File: config.mk
export PLATFORM = asap7
export DESIGN_NAME = rob_id_tracker
export DESIGN_NICKNAME = d
export VERILOG_FILES = /design/src/rtl/axi_ic_pkg.sv /design/src/rtl/rob_first_match.sv /design/src/rtl/rob_id_tracker.sv
export SDC_FILE = /design/constraint.sdc
export NUM_CORES = 1
export LEC_CHECK = 0
export BUFFER_PORTS_ARGS = -buffer_cell BUFx2_ASAP7_75t_R
export CAP_MARGIN = 20
export CORE_ASPECT_RATIO = 0.7
export CORE_MARGIN = 1
export CORE_UTILIZATION = 40
export CORNER = TC
export CTS_BUF_LIST = BUFx8_ASAP7_75t_R
export DETAILED_ROUTE_END_ITERATION = 6
export HOLD_SLACK_MARGIN = 6.0
export PLACE_DENSITY = 0.69
export SLEW_MARGIN = 20
export SYNTH_ARGS = -nofsm -noshare
export SYNTH_HDL_FRONTEND = slang
export SYNTH_SLANG_ARGS = --single-unit
File: constraint.sdc
# times in ps, capacitances in fF
create_clock -name clk -period 760 [get_ports clk]
set_input_delay 114 -clock clk [delete_from_list [all_inputs] [get_ports clk]]
set_output_delay 114 -clock clk [all_outputs]
set_load 1 [all_outputs]
File: src/rtl/axi_ic_pkg.sv
// Shared AXI interconnect constants and types.
package axi_ic_pkg;

  localparam int unsigned ID_W      = 8;
  localparam int unsigned ROB_DEPTH = 4;
  localparam logic [ID_W-1:0] ROB_EMPTY_ID = 8'hFF;

  typedef logic [2:0] rob_cnt_t;

endpackage

File: src/rtl/rob_first_match.sv
// Oldest-first priority select: one-hot of the lowest set match bit, plus hit.
module rob_first_match #(
  parameter int unsigned DEPTH = 4
) (
  input  logic [DEPTH-1:0] match,
  output logic [DEPTH-1:0] onehot,
  output logic             hit
);

  logic found;

  always_comb begin
    onehot = '0;
    found  = 1'b0;
    for (int i = 0; i < DEPTH; i++) begin
      if (match[i] && !found) begin
        onehot[i] = 1'b1;
        found     = 1'b1;
      end
    end
  end

  assign hit = |match;

endmodule

File: src/rtl/rob_id_tracker.sv
// In-order ARID tracker: appends on AR accept, retires oldest matching ID on
// RLAST and compacts younger entries toward slot 0.
module rob_id_tracker #(
  parameter int unsigned     ID_W     = axi_ic_pkg::ID_W,
  parameter int unsigned     DEPTH    = axi_ic_pkg::ROB_DEPTH,
  parameter logic [ID_W-1:0] EMPTY_ID = axi_ic_pkg::ROB_EMPTY_ID
) (
  input  logic                 clk,
  input  logic                 rst,
  input  logic                 ar_push,
  input  logic [ID_W-1:0]      ar_id,
  input  logic                 r_pop,
  input  logic [ID_W-1:0]      r_id,
  output logic [ID_W-1:0]      rob_buffer [0:DEPTH-1],
  output logic [DEPTH-1:0]     rob_vld,
  output axi_ic_pkg::rob_cnt_t rob_cnt,
  output logic                 rob_full,
  output logic                 rob_empty,
  output logic                 err_ovf,
  output logic                 err_unmatched
);

  import axi_ic_pkg::*;

  localparam rob_cnt_t DEPTH_CNT = rob_cnt_t'(DEPTH);

  logic [DEPTH-1:0] match;
  logic [DEPTH-1:0] onehot;
  logic             hit;
  logic [DEPTH-1:0] shift_mask;
  logic             acc;

  logic [ID_W-1:0]  buf_n [0:DEPTH-1];
  logic [DEPTH-1:0] vld_n;
  rob_cnt_t         cnt_pop;
  rob_cnt_t         cnt_n;
  logic             ovf_n;
  logic             unm_n;

  always_comb begin
    match = '0;
    for (int i = 0; i < DEPTH; i++) begin
      match[i] = r_pop && rob_vld[i] && (rob_buffer[i] == r_id);
    end
  end

  rob_first_match #(.DEPTH(DEPTH)) u_first_match (
    .match  (match),
    .onehot (onehot),
    .hit    (hit)
  );

  // Pop compaction first, then the push lands at the post-pop tail.
  always_comb begin
    buf_n      = rob_buffer;
    vld_n      = rob_vld;
    cnt_pop    = rob_cnt;
    cnt_n      = rob_cnt;
    ovf_n      = err_ovf;
    unm_n      = err_unmatched;
    acc        = 1'b0;
    shift_mask = '0;

    for (int i = 0; i < DEPTH; i++) begin
      acc           = acc | onehot[i];
      shift_mask[i] = acc;
    end

    for (int i = 0; i < DEPTH - 1; i++) begin
      if (shift_mask[i]) begin
        buf_n[i] = rob_buffer[i+1];
        vld_n[i] = rob_vld[i+1];
      end
    end
    if (shift_mask[DEPTH-1]) begin
      buf_n[DEPTH-1] = EMPTY_ID;
      vld_n[DEPTH-1] = 1'b0;
    end

    if (hit) begin
      cnt_pop = rob_cnt - rob_cnt_t'(1);
    end
    if (r_pop && !hit) begin
      unm_n = 1'b1;
    end
    cnt_n = cnt_pop;

    if (ar_push) begin
      if (cnt_pop == DEPTH_CNT) begin
        ovf_n = 1'b1;
      end else begin
        for (int i = 0; i < DEPTH; i++) begin
          if (cnt_pop == rob_cnt_t'(i)) begin
            buf_n[i] = ar_id;
            vld_n[i] = 1'b1;
          end
        end
        cnt_n = cnt_pop + rob_cnt_t'(1);
      end
    end
  end

  always_ff @(posedge clk) begin
    if (rst) begin
      for (int i = 0; i < DEPTH; i++) begin
        rob_buffer[i] <= EMPTY_ID;
      end
      rob_vld       <= '0;
      rob_cnt       <= '0;
      err_ovf       <= 1'b0;
      err_unmatched <= 1'b0;
    end else begin
      rob_buffer    <= buf_n;
      rob_vld       <= vld_n;
      rob_cnt       <= cnt_n;
      err_ovf       <= ovf_n;
      err_unmatched <= unm_n;
    end
  end

  assign rob_full  = (rob_cnt == DEPTH_CNT);
  assign rob_empty = (rob_cnt == rob_cnt_t'(0));

endmodule

==> impl_metrics.yaml, run 1 <==
grt:
  grtUsagem3: 0.120
  pin_count_of_the_biggest_net_entering_global_routing: 35
  vias_in_the_first_global_route: 2772
  groute.layer.m4.usage: 0.0219
  grtUsageTotal: 0.0748
  grt_use_m2: 0.202
  global_route.overflow_total: 0
  first_pass_grt_wire_length_microns: 1380
  grt-busiest-layer: "M2"
floorplanning:
  core_area_sq_um: 96.2
  core_rows: 30
  chipHeight_microns: 10.3
  design.portCount: 63
  die_area_sq_um: 144
  initial_utilization: 0.413
  chipWidth_microns: 13.9
timing:
  final_min_period_over_clock_period: 0.584
  slew_headroom: 0.546
  report.final.setup_viol: 0
  report.final.slew_viol_count: 0
  clock_skew_ps: 3.17
  timing.final.hold_violations: 0
  setup_tns_ps: 0
  maxClockFrequency_mhz: 2250
  grt_setup_unrepaired: "false"
  worst_pin_slew_ps: 145
  shortest_clock_period_the_worst_path_allows_after_layout_ps: 444
  worst_slack_ps: 316
  hold-worst-slack_ps: 67.5
finish:
  antenna_cell_count: 0
  layout.cell_area.non_filler_sq_um: 45.6
  postLayoutCoreUtil: 0.474
  nNetsFinal: 403
  areaGrowthSynthToFinish_pct: 14.6
  fillerInstances: 525
  instances_no_fill: 443
  layout-drive-gt1-share: 0.433
pwr:
  swShare: 0.269
  gate_power_share: 0.226
  leakage_nw: 43.2
  power.share.sequential: 0.474
  clock_power_share: 0.300
  cell_internal_pwr_uw: 110
  highest_ir_drop_seen_on_vdd_mv: 1.12
  total_power_of_the_final_layout_uw: 151
  powerDensity_nw_per_um2: 3310
  switchingPower_uw: 40.5
clock_tree:
  worst_setup_hold_path_clk_slew_ps: 15
  cts_resized: 0
  post_cts.repair.setup_buffers: 0
  cts_inserted_buffers: 5
  holdBufCountCts: 0
  cts.sink_count: 41
  clock_latency_late_sink_ps: 49
  cts_root_buf: "BUFx8"
  cts_max_level: 2
  max-clock-path-buffers: 2
  cts_tree: "done"
yosys:
  synthesis.area_per_instance_sq_um: 0.121
  post_synth_instance_area_sq_um: 39.8
  synthesis.nets: 349
  yosys_warnings: 1
  yosys_register_bits: 41
  syn_inst: 329
  sequential_to_total_area_share_from_yosys_stat: 0.301
  netlist.top_cell.by_area: "DFFHQNx1"
  synth_cell_type_count: 31
  synth_top_cells_by_area: "DFFHQNx1, XOR2x2, AO21x1"
  synth_top_area_share: 0.301
placed_design:
  place_area_sq_um: 44.6
  hpwlAfterDp_microns: 688
  port-buffer-count: 62
  dp_worst_setup_slack_ps: 266
  cell_count_post_placement: 436
  gp_routability_congestion: 0.565
route:
  drtIter0Drc: 68
  routed_via_density: 6.89
  detail-route-antenna-nets: 0
  detail_route.first_pass.iterations: 4
  route.final.wire_length_microns: 880
  drcViolationCount: 0
  vias: 3053
  wl_per_cell_microns: 1.99
worst_hold_path:
  worstHoldPathType: "reg -> reg"
  endpoint_worst_hold: "rob_vld[0]"
  hold-path-cell-count: 2
  hold_start: "rob_vld[0]"
setup_path:
  critPathSlowestCell: "AO33x2"
  worst_path_cell_chain: "BUFx2 -> XOR2x2 -> AND4x1 -> AO33x2 -> NOR2x2 -> AO21x1 -> INVx2 -> AO21x1"
  reg2reg_depth: 7
  critical_path.reg2reg.startpoint: "rob_buffer[29]"
  cp_data_required_time_ps: 796
  worstReg2RegEnd: "rob_buffer[9]"
  cpMostUsedCell: "AO21x1"
  worst_setup_path_end_kind: "flip-flop"
  cp_max_fo: 28
  cp_data_arrival_time_ps: 480
  worstSetupStartpointType: "primary input"
  criticalPathCategory: "in -> reg"
  worst-r2r-setup-slack_ps: 343
  timing.critical_path.slowest_cell_delay_ps: 89
flow_run:
  cap_violations: 0
outcome:
  run_status: "finished clean"
area by class of cell:
class | count | area (sq um) | area share
Tap cell | 60 | 1.75 | 0.0384
Inverter | 46 | 2.03 | 0.0445
Multi-Input combinational cell | 227 | 24.3 | 0.534
Sequential cell | 41 | 12.0 | 0.262
Timing Repair Buffer | 62 | 4.52 | 0.0991
Clock inverter | 2 | 0.131 | 0.00288
Clock buffer | 5 | 0.875 | 0.0192
cells in the mapped netlist:
cell and instances:
OAI21x1 4, INVx2 1, OR3x1 11, AND2x4 1, BUFx12f 1, XNOR2x2 3, OR4x1 1, AO21x2 2
NOR2x2 1, OA211x2 2, OR5x1 1, DFFHQNx1 41, AND3x1 18, NAND2x1 14, AND2x2 19, OAI22x1 1
OA21x2 10, INVx1 45, OR2x2 24, NAND3x1 2, AOI211x1 8, AO21x1 41, BUFx2 8, BUFx6f 1
AND4x1 7, AO33x2 2, BUFx3 4, BUFx4f 1, AOI21x1 10, XOR2x2 32, NOR2x1 13
worst max-delay path by stage:
stage	from	to	slack, ps	cells after the start
3_5_place_dp	r_id[2]	rob_buffer[15]	266	8
2_1_floorplan	r_id[1]	rob_buffer[30]	381	9
6_report	r_id[5]	rob_buffer[9]	316	8
3_3_place_gp	r_id[5]	rob_buffer[12]	270	8
5_1_grt	r_id[5]	rob_buffer[15]	306	8
4_1_cts	r_id[2]	rob_buffer[15]	322	8
power by group through the flow:
stage                     Clock (mW)  Sequential (mW)  Combinational, mW
final                         0.0453           0.0715             0.0341
after global routing          0.0471           0.0717             0.0359
after CTS                     0.0453           0.0716             0.0343
after detailed placement           0           0.0736             0.0342
after global placement             0           0.0736             0.0339
after floorplan                    0           0.0726             0.0269
cell usage in the layout (no fill, tap or decap), drive strengths merged:
cell type / synthesis / routed
OA21: 10 / 10
AO21: 43 / 43
OR3: 11 / 11
AND4: 7 / 7
AND3: 18 / 18
AND2: 20 / 20
NOR2: 14 / 14
OR2: 24 / 24
INV: 46 / 48
AOI21: 10 / 10
AOI211: 8 / 8
OAI21: 4 / 4
XOR2: 32 / 32
OR5: 1 / 1
AO33: 2 / 2
DFFHQN: 41 / 41
XNOR2: 3 / 3
OA211: 2 / 2
OR4: 1 / 1
NAND3: 2 / 2
NAND2: 14 / 14
BUF: 15 / 67
OAI22: 1 / 1
worst max-delay path: cells and delay by family:
kind	cells	cell delay, ps
compound gates	3	172
buf+inv	2	60
xor+xnor	1	37
simple gates	2	85
registers in the layout, summed over array words and instances (netlist names):
register	count
err_unmatched	1
err_ovf	1
rob_buffer	32
rob_vld	4
rob_cnt	3
layer usage:
| layer | vias to the layer above | wire, microns |
|---|---|---|
| M1 | 1179 | - |
| M2 | 1635 | 400 |
| M3 | 198 | 349 |
| M4 | 41 | 94 |
| M5 | 0 | 36 |
| M6 | 0 | 0 |
| M7 | - | 0 |
kinds of logic (layout without fill, tap and decap cells):
logic type / after synthesis / in the layout / share of synthesized area
AOI/OAI and AO/OA: 80 / 80 / 0.214
buffers and inverters: 61 / 115 / 0.0876
xor gates and xnor gates: 35 / 35 / 0.141
and+or+nand+nor: 112 / 112 / 0.257
DFF: 41 / 41 / 0.301
Note: power is estimated with default switching activity, not from simulation.
==> inputs of run 2 (changes only) <==
==> constraint.sdc (replaced) <==
# times in ps, capacitances in fF
create_clock -name clk -period 410 [get_ports clk]
set_input_delay 61.5 -clock clk [delete_from_list [all_inputs] [get_ports clk]]
set_output_delay 61.5 -clock clk [all_outputs]
set_load 1 [all_outputs]
==> impl_metrics.yaml, run 2 (same netlist as run 1, synthesis figures left out) <==
floorplanning:
  design.portCount: 63
  chipHeight_microns: 10.3
  core_rows: 30
  initial_utilization: 0.413
  core_area_sq_um: 96.2
  die_area_sq_um: 144
  chipWidth_microns: 13.9
clock_tree:
  cts.sink_count: 41
  cts_max_level: 2
  max-clock-path-buffers: 2
  cts_inserted_buffers: 5
  post_cts.repair.setup_buffers: 0
  worst_setup_hold_path_clk_slew_ps: 17
  cts_root_buf: "BUFx8"
  cts_resized: 0
  holdBufCountCts: 0
  clock_latency_late_sink_ps: 49
  cts_tree: "done"
grt:
  pin_count_of_the_biggest_net_entering_global_routing: 34
  first_pass_grt_wire_length_microns: 1380
  grtUsageTotal: 0.0756
  vias_in_the_first_global_route: 2765
  global_route.overflow_total: 0
finish:
  most-common-layout-cells: "BUFx2, INVx1, AO21x1, DFFHQNx1, XOR2x2"
  multiInputGateArea_sq_um: 24.3
  final_common_cell: "BUFx2"
  largest_reg_flops: 32
  reg.largest.list: "rob_buffer: 32 flops, rob_vld: 4 flops, rob_cnt: 3 flops"
  fillerInstances: 545
  layout-drive-gt1-share: 0.437
  instances_no_fill: 447
  seqCellArea_sq_um: 12.0
  nNetsFinal: 406
  antenna_cell_count: 0
  regMostFlops: "rob_buffer"
  areaGrowthSynthToFinish_pct: 15.7
route:
  wl_per_cell_microns: 2.00
  drtIter0Drc: 39
  vias: 3006
  drcViolationCount: 0
  detail_route.first_pass.iterations: 4
  detail-route-antenna-nets: 0
  route.final.wire_length_microns: 893
  routed_via_density: 6.72
setup_path:
  criticalPathCategory: "reg -> reg"
  cp.buffers_inverters: 0
  crit_start: "rob_buffer[15]"
  reg2reg_depth: 7
  worstReg2RegEnd: "rob_buffer[29]"
  critical_path.reg2reg.startpoint: "rob_buffer[15]"
  critPathSlowestCell: "DFFHQNx1"
  cp_data_arrival_time_ps: 390
  worst_setup_path_end_kind: "flip-flop"
  worstSetupStartpointType: "flip-flop"
  worst_path_cell_chain: "XOR2x2 -> AND4x1 -> AO33x2 -> OR2x2 -> OA21x2 -> OR2x2 -> AO21x1"
  worst_setup_path_endpoint: "rob_buffer[29]"
  worst-r2r-setup-slack_ps: 56
  cell_class_contributing_the_biggest_share_of_worst_path_delay: "compound AO/OA/AOI/OAI gates"
  cp_max_fo: 17
  timing.critical_path.slowest_cell_delay_ps: 68
  cp_data_required_time_ps: 446
  cpMostUsedCell: "OR2x2"
  cp_num_cells: 7
timing:
  clock_skew_ps: 2.81
  worst_pin_slew_ps: 101
  shortest_clock_period_the_worst_path_allows_after_layout_ps: 354
  final_min_period_over_clock_period: 0.863
  setup_tns_ps: 0
  timing.final.hold_violations: 0
  report.final.setup_viol: 0
  maxClockFrequency_mhz: 2830
  report.final.slew_viol_count: 0
  slew_headroom: 0.684
  grt_setup_unrepaired: "false"
flow_run:
  cap_violations: 0
worst_hold_path:
  worstHoldPathType: "in -> reg"
placed_design:
  hpwlAfterDp_microns: 699
  port-buffer-count: 62
  cell_count_post_placement: 439
  gp_routability_congestion: 0.550
pwr:
  powerDensity_nw_per_um2: 6270
  highest_ir_drop_seen_on_vdd_mv: 2.04
  leakage_nw: 43.9
outcome:
  run_status: "finished clean"
## run 2: metrics by stage
step / cell area (sq um) / setup slack (ps) / util / total power, mW / hold WS (ps)
final: 46.0 / 56.2 / 0.478 / 0.289 / 42.6
after CTS: 46.0 / 59.4 / 0.478 / 0.290 / 42.6
after global placement: 44.8 / 34.2 / 0.466 / 0.200 / 66.3
after floorplan: 39.8 / 77.1 / - / 0.184 / 64.3
after detailed placement: 44.8 / 31.5 / 0.466 / 0.200 / 67.2
after global routing: 46.0 / 47.6 / 0.478 / 0.296 / 42.4
## run 2: cell type report
cell class | count | share of cell area
repair buffers | 65 | 0.104
multi-input cells | 227 | 0.529
well taps | 60 | 0.0380
flip-flops and latches | 41 | 0.260
inverters | 46 | 0.0440
clock inverters | 2 | 0.00253
clock buffers | 6 | 0.0228
## run 2: worst min path at each step
stage,slack [ps],to,depth (start not counted),startpoint
2_1_floorplan,64,rob_vld[0],2,rob_vld[0]
3_3_place_gp,66,rob_vld[0],2,rob_vld[0]
3_5_place_dp,67,rob_vld[0],2,rob_vld[0]
4_1_cts,43,rob_buffer[6],3,ar_id[6]
5_1_grt,42,rob_buffer[6],3,ar_id[6]
6_report,43,rob_buffer[6],3,ar_id[6]
## run 2: layer usage
layer | wire length (microns) | track usage
M4 | 89 | 0.0238
M3 | 363 | 0.125
M5 | 38 | 0.0260
M2 | 401 | 0.196
M6 | 0 | 0
M7 | 0 | 0
## run 2: where the power goes
group | leakage [nW] | switching, mW | internal, mW
clock network | 1.53 | 0.0415 | 0.0511
registers | 8.89 | 0.00613 | 0.126
logic | 33.5 | 0.0282 | 0.0351
total | 43.9 | 0.0759 | 0.213
## run 2: worst register-to-register path, stage delays in order (launching register included)
cell,delay [ps]
DFFHQNx1,68
XOR2x2,42
AND4x1,37
AO33x2,50
OR2x2,33
OA21x2,52
OR2x2,41
AO21x1,19
